==> config.mk <==
export PLATFORM = asap7
export DESIGN_NAME = inst_fetcher_flat
export DESIGN_NICKNAME = d
export VERILOG_FILES = /design/src/rtl/inst_fetcher_pkg.sv /design/src/rtl/inst_fetcher_if.sv /design/src/rtl/inst_fetcher_queue.sv /design/src/rtl/inst_fetcher.sv /design/src/flat_wrapper.sv
export SDC_FILE = /design/constraint.sdc
export NUM_CORES = 2
export LEC_CHECK = 0
export ABC_AREA = 0
export BUFFER_PORTS_ARGS = -buffer_cell BUFx2_ASAP7_75t_R
export CAP_MARGIN = 20
export CORE_ASPECT_RATIO = 1.75
export CORE_UTILIZATION = 63
export CORNER = WC
export CTS_CLUSTER_SIZE = 8
export DETAILED_ROUTE_END_ITERATION = 6
export PLACE_DENSITY = 0.84
export SETUP_SLACK_MARGIN = 2.0
export SYNTH_ARGS = -nofsm -noshare
export SYNTH_HDL_FRONTEND = slang
export SYNTH_SLANG_ARGS = --single-unit
==> constraint.sdc <==
# times in ps, capacitances in fF
create_clock -name clk -period 700 [get_ports clk]
set_input_delay 140 -clock clk [delete_from_list [all_inputs] [get_ports clk]]
set_output_delay 140 -clock clk [all_outputs]
set_load 2 [all_outputs]
==> src/rtl/inst_fetcher_pkg.sv <==
// Shared widths, FSM encodings and queue entry type
// for the instruction fetcher.
package inst_fetcher_pkg;

   localparam int InstWidth = 32;
   localparam int AddrWidth = 32;

   localparam logic [0:0] StIdle = 1'b0;
   localparam logic [0:0] StWait = 1'b1;

   typedef struct packed {
      logic [InstWidth-1:0] inst;
      logic [AddrWidth-1:0] pc;
   } q_entry_t;

   function automatic logic [AddrWidth-1:0] next_pc(
      input logic [AddrWidth-1:0] pc
   );
      return pc + AddrWidth'(4);
   endfunction

endpackage

==> src/rtl/inst_fetcher_if.sv <==
// Memory-controller and decoder handshake bundle.
// master = fetcher side, slave = environment side.
interface inst_fetcher_if;
   import inst_fetcher_pkg::*;

   logic                 fetch_req;
   logic [AddrWidth-1:0] fetch_addr;
   logic                 mc_done;
   logic [InstWidth-1:0] mc_inst;
   logic                 dec_valid;
   logic [InstWidth-1:0] dec_inst;
   logic [AddrWidth-1:0] dec_pc;
   logic                 dec_ready;

   modport master (
      output fetch_req, fetch_addr,
      input  mc_done, mc_inst,
      output dec_valid, dec_inst, dec_pc,
      input  dec_ready
   );

   modport slave (
      input  fetch_req, fetch_addr,
      output mc_done, mc_inst,
      input  dec_valid, dec_inst, dec_pc,
      output dec_ready
   );

endinterface

==> src/rtl/inst_fetcher_queue.sv <==
// Instruction queue: circular buffer of {inst, pc}.
// Head data reads as zero while empty.
module inst_queue
   import inst_fetcher_pkg::*;
#(
   parameter int QUEUE_DEPTH = 16
) (
   input  logic     clk,
   input  logic     rst,
   input  logic     push,
   input  logic     pop,
   input  logic     flush,
   input  q_entry_t wdata,
   output q_entry_t data,
   output logic     full,
   output logic     empty
);

   localparam int PW = $clog2(QUEUE_DEPTH);
   localparam logic [PW:0] One = (PW+1)'(1);

   q_entry_t    mem_q [QUEUE_DEPTH];
   q_entry_t    mem_d [QUEUE_DEPTH];
   logic [PW:0] wr_q, wr_d;
   logic [PW:0] rd_q, rd_d;

   always_comb begin
      mem_d = mem_q;
      wr_d  = wr_q;
      rd_d  = rd_q;
      if (flush) begin
         wr_d = '0;
         rd_d = '0;
      end else begin
         if (push) begin
            mem_d[wr_q[PW-1:0]] = wdata;
            wr_d = wr_q + One;
         end
         if (pop) rd_d = rd_q + One;
      end
   end

   always_ff @(posedge clk or negedge rst) begin
      if (!rst) begin
         mem_q <= '{default: '0};
         wr_q  <= '0;
         rd_q  <= '0;
      end else begin
         mem_q <= mem_d;
         wr_q  <= wr_d;
         rd_q  <= rd_d;
      end
   end

   // Extra pointer bit separates full from empty.
   assign empty = (wr_q == rd_q);
   assign full  = (wr_q[PW] != rd_q[PW]) &&
                  (wr_q[PW-1:0] == rd_q[PW-1:0]);
   assign data  = empty ? '0 : mem_q[rd_q[PW-1:0]];

endmodule

==> src/rtl/inst_fetcher.sv <==
// Instruction fetcher: PC register, IDLE/WAIT fetch FSM
// and an instruction queue feeding the decoder.
module inst_fetcher
   import inst_fetcher_pkg::*;
#(
   parameter int                   QUEUE_DEPTH = 16,
   parameter logic [AddrWidth-1:0] RESET_PC    = 32'h0000_0000
) (
   input  logic                 clk,
   input  logic                 rst,
   input  logic                 rdy,
   input  logic                 clr,
   input  logic [AddrWidth-1:0] clr_pc,
   inst_fetcher_if.master       bus
);

   logic [0:0]           state_q, state_d;
   logic [AddrWidth-1:0] pc_q, pc_d;
   logic                 push, pop, flush;
   logic                 full, empty;
   q_entry_t             wdata, head;

   always_comb begin
      state_d = state_q;
      pc_d    = pc_q;
      push    = 1'b0;
      pop     = 1'b0;
      flush   = 1'b0;
      if (rdy) begin
         // Redirect wins over any completion or pop.
         if (clr) begin
            flush   = 1'b1;
            pc_d    = clr_pc;
            state_d = StIdle;
         end else begin
            pop = !empty && bus.dec_ready;
            unique case (1'b1)
               (state_q == StIdle): begin
                  if (!full) state_d = StWait;
               end
               (state_q == StWait): begin
                  if (bus.mc_done) begin
                     push    = 1'b1;
                     pc_d    = next_pc(pc_q);
                     state_d = StIdle;
                  end
               end
               default: ;
            endcase
         end
      end
   end

   always_ff @(posedge clk or negedge rst) begin
      if (!rst) begin
         state_q <= StIdle;
         pc_q    <= RESET_PC;
      end else begin
         state_q <= state_d;
         pc_q    <= pc_d;
      end
   end

   assign wdata.inst = bus.mc_inst;
   assign wdata.pc   = pc_q;

   inst_queue #(
      .QUEUE_DEPTH (QUEUE_DEPTH)
   ) u_queue (
      .clk   (clk),
      .rst   (rst),
      .push  (push),
      .pop   (pop),
      .flush (flush),
      .wdata (wdata),
      .data  (head),
      .full  (full),
      .empty (empty)
   );

   assign bus.fetch_req  = (state_q == StWait);
   assign bus.fetch_addr = bus.fetch_req ? pc_q : '0;
   assign bus.dec_valid  = !empty;
   assign bus.dec_inst   = head.inst;
   assign bus.dec_pc     = head.pc;

endmodule

==> src/flat_wrapper.sv <==
// flat-port wrapper written by rule: the top's interface ports become plain ports
module inst_fetcher_flat import inst_fetcher_pkg::*;
#(
   parameter int                   QUEUE_DEPTH = 16,
   parameter logic [AddrWidth-1:0] RESET_PC    = 32'h0000_0000
)
  (clk, rst, rdy, clr, clr_pc, bus_fetch_req, bus_fetch_addr, bus_mc_done, bus_mc_inst, bus_dec_valid, bus_dec_inst, bus_dec_pc, bus_dec_ready);
  inst_fetcher_if bus_i ();
  input  logic clk;
  input  logic rst;
  input  logic rdy;
  input  logic clr;
  input  logic [AddrWidth-1:0] clr_pc;
  output wire logic [$bits(bus_i.fetch_req)-1:0] bus_fetch_req;
  output wire logic [$bits(bus_i.fetch_addr)-1:0] bus_fetch_addr;
  input wire logic [$bits(bus_i.mc_done)-1:0] bus_mc_done;
  input wire logic [$bits(bus_i.mc_inst)-1:0] bus_mc_inst;
  output wire logic [$bits(bus_i.dec_valid)-1:0] bus_dec_valid;
  output wire logic [$bits(bus_i.dec_inst)-1:0] bus_dec_inst;
  output wire logic [$bits(bus_i.dec_pc)-1:0] bus_dec_pc;
  input wire logic [$bits(bus_i.dec_ready)-1:0] bus_dec_ready;
  assign bus_fetch_req = bus_i.fetch_req;
  assign bus_fetch_addr = bus_i.fetch_addr;
  assign bus_i.mc_done = bus_mc_done;
  assign bus_i.mc_inst = bus_mc_inst;
  assign bus_dec_valid = bus_i.dec_valid;
  assign bus_dec_inst = bus_i.dec_inst;
  assign bus_dec_pc = bus_i.dec_pc;
  assign bus_i.dec_ready = bus_dec_ready;
  inst_fetcher #(.QUEUE_DEPTH(QUEUE_DEPTH), .RESET_PC(RESET_PC)) u_core (.clk(clk), .rst(rst), .rdy(rdy), .clr(clr), .clr_pc(clr_pc), .bus(bus_i));
endmodule
# Word level (Yosys, flattened, before mapping)
# Index checks and enable logic that the tools add are counted.
dict set report classes {
  n_eq_ne 3
  addsub 3
  shift 0
  n_lt_le_gt_ge 3
  div 0
  bitwise_logic 4
  reduce_logical 10
  mul 0
  mux 27
}
# cell n
set op_table {}
lappend op_table {{$bwmux 1024} 1}
lappend op_table {{$bmux 64 s4} 1}
lappend op_table {{$demux 64 s4} 1}
lappend op_table {{$mux 64} 4}
lappend op_table {{$mux 32} 4}
lappend op_table {{$add 32x3->32 const B} 1}
lappend op_table {{$mux 5} 4}
lappend op_table {{$mux 1} 11}
lappend op_table {{$add 5x1->5 const B} 2}
lappend op_table {{$ge 5x5->1 const B} 2}
lappend op_table {{$not 4->5} 2}
lappend op_table {{$reduce_bool 2->1} 4}
lappend op_table {{$eq 5x5->1} 1}
lappend op_table {{$lt 5x1->1 const B} 1}
lappend op_table {{$eq 4x4->1} 1}
lappend op_table {{$logic_and 1x1->1} 3}
lappend op_table {{$reduce_and 3->1} 1}
lappend op_table {{$not 1->1} 2}
lappend op_table {{$pmux 1 s2} 1}
lappend op_table {{$reduce_and 2->1} 1}
lappend op_table {{$logic_not 1->1} 1}
lappend op_table {{$ne 1x1->1} 1}
dict set report word_totals {
  output_inout_bits 98
  latchBits 0
  register_bits 1067
  memories 0
  mem_bits_rw 0
  input_bits 70
  mem_bits_ro 0
}

# Depth between registers and ports, before layout
dict set report logic_depth {
  word_depth 7
  depth_mapped 10
  ltp_nobuf 5
}

# Cells and area by module
# Synthesis repeated with hierarchy kept, for this count alone.
dict set report unflattened {
  cells_unflattened 5884
  area_unflattened_um2 831.585
}
# module instances seq_area_each_um2 cells_per_inst area_per_inst_um2
set by_module_without_submodules {}
lappend by_module_without_submodules {inst_queue 1 391.969 5552 792.948}
lappend by_module_without_submodules {inst_fetcher 1 12.510 332 38.637}

# Worst setup path before layout
# No wires, ideal clock.
dict set report synth_path {
  path_type {register to output}
  from {register u_core.u_queue.rd_q[0]}
  to {output bus_dec_pc[0]}
  slack_ps 126.1
  stages_incl_launch_ff 9
  required_ps 560.0
  t_arrival_ps 433.9
  path_cell_list {DFFASRHQNx1 -> BUFx2 -> INVx1 -> BUFx2 -> BUFx2 -> NAND2x1 -> AO33x2 -> OA21x2 -> OA21x2}
}
dict set report synth_via {
  elab_chain_len 5
}
# item line
set synth_lines {}
lappend synth_lines {{start, declared} inst_fetcher_queue.sv:25} ;# logic [PW:0] rd_q, rd_d;
lappend synth_lines {{start signal, assigned} inst_fetcher_queue.sv:51} ;# rd_q <= rd_d;
lappend synth_lines {{$not 4->5 (not written as such)} inst_fetcher_queue.sv:59} ;# assign data = empty ? '0 : mem_q[rd_q[PW-1:0]];
lappend synth_lines {{$bmux 64 s4} inst_fetcher_queue.sv:59}
lappend synth_lines {{$mux 64 (not written as such) (2 in a row)} inst_fetcher_queue.sv:59}
lappend synth_lines {{$mux 64 *} inst_fetcher_queue.sv:59}
lappend synth_lines {{end, declared} flat_wrapper.sv:20} ;# output wire logic [$bits(bus_i.dec_pc)-1:0] bus_dec_pc;
# Every way passes the cells marked *; elsewhere a longest branch is shown, timed or not. The select of a mux whose other input is x is not followed.

# Worst setup path in the final report
dict set report layout_path {
  from {register u_core.u_queue.rd_q[0]}
  to {output bus_dec_inst[23]}
}
dict set report layout_via {
  elab_chain_len 5
}
# item line
set layout_lines {}
lappend layout_lines {{$not 4->5 (not written as such)} inst_fetcher_queue.sv:59}
lappend layout_lines {{$bmux 64 s4} inst_fetcher_queue.sv:59}
lappend layout_lines {{$mux 64 (not written as such) (2 in a row)} inst_fetcher_queue.sv:59}
lappend layout_lines {{$mux 64 *} inst_fetcher_queue.sv:59}
lappend layout_lines {{end, declared} flat_wrapper.sv:19} ;# output wire logic [$bits(bus_i.dec_inst)-1:0] bus_dec_inst;
# Marked as above.

==> results.sh <==
export IMPL_multi_input_area_um2=370
export IMPL_p_seq_share_pct=28.0
export IMPL_drt_wirelength_per_cell_um=3.08
export IMPL_cellLeakagePower_nw=11100
export IMPL_yosys_area_share_xor_xnor_pct=0.234
export IMPL_crit_chain="BUFx6f, BUFx12f, BUFx10, NAND2x1, OA21x2, AO32x1, OA21x2, OA21x2, BUFx2"
export IMPL_cp_slowest_cell="DFFASRHQNx1"
export IMPL_intPower_mw=4.67
export IMPL_slew_viol_final=0
export IMPL_cpMostUsedCell="OA21x2"
export IMPL_violations="negative setup slack"
export IMPL_postSynthAreaPerCell_um2=0.147
export IMPL_critical_path_arrival_ps=622
export IMPL_fp_row_count=176
export IMPL_switchingPower_mw=2.05
export IMPL_synthSimpleGateAreaFrac_pct=22.2
export IMPL_r2r_end="u_core.u_queue.mem_q[105]$_DFFE_PN0P_"
export IMPL_diodes=0
export IMPL_ff2ff_setup_slack_ps=34
export IMPL_stdcell_count=7195
export IMPL_setup_viol=64
export IMPL_rsz0062_at_grt="true"
export IMPL_die_width_um=29.3
export IMPL_grt_util_all_layers_pct=17.6
export IMPL_ios=168
export IMPL_cts_tree="done"
export IMPL_final_common_cell="NAND2x1"
export IMPL_yosysWarnings=1
export IMPL_final_util_pct=74.7
export IMPL_power_total_mw=6.73
export IMPL_firstDrtPassIters=4
export IMPL_drt_iter0_drc=1585
export IMPL_vias_per_cell=8.36
export IMPL_synth_cell_types=35
export IMPL_clock_latency_ps=149
export IMPL_start_kind="flop"
export IMPL_status="complete, but fails checks"
export IMPL_p_clk_share_pct=35.7
export IMPL_busiest_layer="M3"
export IMPL_dpl_cell_count=6966
export IMPL_min_period_ps=762
export IMPL_timing_final_crit_share_pct=109
export IMPL_place_gp_congestion=0.589
export IMPL_place_hpwl_mm=12.7
export IMPL_dp_slack_ps=41.1
export IMPL_synthToLayoutAreaGrowth_pct=17.6
export IMPL_m3WireLength_mm=12.0
export IMPL_cts_sinks=1067
export IMPL_fin_skew_ps=15.3
export IMPL_finalWirelength_mm=22.2
export IMPL_hold_viol_final=0
export IMPL_core_area_um2=1300
export IMPL_cts_root_buffer="BUFx16f"
export IMPL_numCtsBuffers=151
export IMPL_vdd_drop_max_mv=8.06
export IMPL_initial_core_util_pct=63.5
export IMPL_hold_class="input pin to async pin"
export IMPL_synth_compound_area_share_pct=22.4
export IMPL_holdWs_ps=7.30
export IMPL_synth_fa_ha_area_share_pct=0
export IMPL_drtAntennaViolNets=0
export IMPL_crit_type="flop to output port"
export IMPL_ys_seq_area_share_pct=49.1
export IMPL_layout_common_cells="1,091 x NAND2x1, 1,067 x DFFASRHQNx1, 1,067 x TIEHIx1"
export IMPL_ff2ff_path_depth=7
export IMPL_io_buffers=167
export IMPL_seq_area_um2=404
export IMPL_cp_max_fo=40
export IMPL_clkTransAtPathRegs_ps=15
export IMPL_drc=0
export IMPL_cts_hold_buf=0
export IMPL_power_density_nw_per_um2=6950
export IMPL_netlist_area_um2=823
export IMPL_required_ps=560
export IMPL_ys_ff_latch=1067
export IMPL_grt_remaining_overflow=0
export IMPL_clock_path_buffers=3
export IMPL_max_cap_violations=0
export IMPL_fillers=5680
export IMPL_grt_max_degree=84
export IMPL_grtUsagem2_pct=38.2
export IMPL_htreeDepth=4
export IMPL_wl_m4_mm=3.82
export IMPL_nNetsFinal=6810
export IMPL_sw_frac_of_total_pct=30.5
export IMPL_fmaxAchievable_ghz=1.31
export IMPL_die_h_um=49.8
export IMPL_timing_rr_start="u_core.bus.fetch_req$_DFFE_PN0P_"
export IMPL_p_comb_share_pct=36.3
export IMPL_cpPeakStageDelay_ps=90
export IMPL_slew_headroom_pct=4.09
export IMPL_setup_ws_ps=-62.2
export IMPL_grt_pass1_wl_mm=32.1
export IMPL_synth_comb_area_leader="compound AO/OA/AOI/OAI gates"
export IMPL_dieArea_um2=1460
export IMPL_endpoint_kind="output port"
export IMPL_synthesis_instances=5600
export IMPL_grt_pass1_vias=53900
export IMPL_m4_usage_pct=4.59
export IMPL_grt_use_m3_pct=39.6
export IMPL_drive_gt1_share_pct=28.9
export IMPL_vias=60200
export IMPL_wl_m2_mm=5.73
export IMPL_tightest_slew_ps=307
## kinds of logic after synthesis
family	count (synthesis)
flip-flops	1067
XOR/XNOR	12
other	1
AND/OR/NAND/NOR	2078
AO/OA/AOI/OAI	1720
buffers and inverters	722
## worst max-delay path: cells and delay by family, from the launching register on
kind | cells | cell delay, ps
and+or+nand+nor | 1 | 46
AOI/OAI and AO/OA | 4 | 142
DFF | 1 | 90
buffers and inverters | 4 | 159
## synth_stat cells, drive strengths merged
library cell | n | area share (%)
OR5 | 12 | 0.17
OR4 | 22 | 0.27
OR2 | 5 | 0.053
AND5 | 1 | 0.014
NOR2 | 298 | 3.2
DFFASRHQN | 1067 | 49
XOR2 | 6 | 0.12
AND4 | 18 | 0.22
AOI21 | 445 | 6.3
AND3 | 18 | 0.19
AO32 | 90 | 1.3
OA21 | 531 | 6.6
AO33 | 140 | 2.5
AO21 | 445 | 4.7
XNOR2 | 6 | 0.12
NAND2 | 1097 | 12
OAI22 | 5 | 0.089
OA211 | 37 | 0.52
NAND3 | 1 | 0.019
OR3 | 21 | 0.22
NOR3 | 3 | 0.058
AO22 | 5 | 0.080
OAI21 | 9 | 0.13
AND2 | 582 | 6.2
AOI211 | 2 | 0.043
AO221 | 1 | 0.018
TIEHI | 1 | 0.0053
BUF | 542 | 5.0
AOI22 | 10 | 0.18
INV | 180 | 0.96
## layout make-up
class	count	share of cell area, %
Clock buffer	157	7.08
Clock inverter	10	0.193
Inverter	180	0.838
Multi-Input combinational cell	3811	38.3
Sequential cell	1067	41.8
Tap cell	441	1.33
Tie cell	1067	4.82
Timing Repair Buffer	462	5.67
## metrics by stage
step	TNS [ps]	area, um2
after global placement	0	877
after detailed placement	0	877
final	-2648	968
after CTS	-3217	955
after global routing	-3630	968
after floorplan	0	870
## worst max path at each step
stage                                       startpoint                              endpoint  slack [ps]
finish              u_core.u_queue.rd_q[0]$_DFFE_PN0P_                      bus_dec_inst[23]         -62
global route        u_core.u_queue.rd_q[0]$_DFFE_PN0P_                      bus_dec_inst[26]         -74
CTS                 u_core.u_queue.rd_q[0]$_DFFE_PN0P_                        bus_dec_pc[30]         -62
detailed placement                                 clr  u_core.u_queue.mem_q[99]$_DFFE_PN0P_          41
global placement                                   clr  u_core.u_queue.mem_q[99]$_DFFE_PN0P_          48
floorplan           u_core.u_queue.rd_q[0]$_DFFE_PN0P_                         bus_dec_pc[0]         126
## layer usage
layer | part of all wire [%] | up-vias
M7 | 0 | -
M6 | 0.086 | 0
M5 | 2.8 | 11
M4 | 17 | 599
M3 | 54 | 6315
M2 | 26 | 33400
M1 | - | 19800
## state kept, by name, summed over array words and instances, names as in the netlist
register              cells
u_core.bus.fetch_req      1
u_core.pc_q              32
u_core.u_queue.mem_q   1024
u_core.u_queue.rd_q       5
u_core.u_queue.wr_q       5
## power groups by stage
| stage | clock network, mW | logic (mW) | registers [mW] |
|---|---|---|---|
| 2_1_floorplan | 0 | 1.63 | 1.87 |
| 3_3_place_gp | 0 | 2.06 | 1.89 |
| 3_5_place_dp | 0 | 2.08 | 1.90 |
| 4_1_cts | 2.40 | 2.20 | 1.88 |
| 5_1_grt | 2.46 | 2.51 | 1.90 |
| 6_report | 2.40 | 2.44 | 1.88 |
## repair_timing
item	4_1_cts	5_1_grt
pin swaps	0	19
gates resized for setup	133	176
cloned	3	22
setup buffers	11	26
setup endpoints to repair	65	65
(Power assumes the default switching activity.)
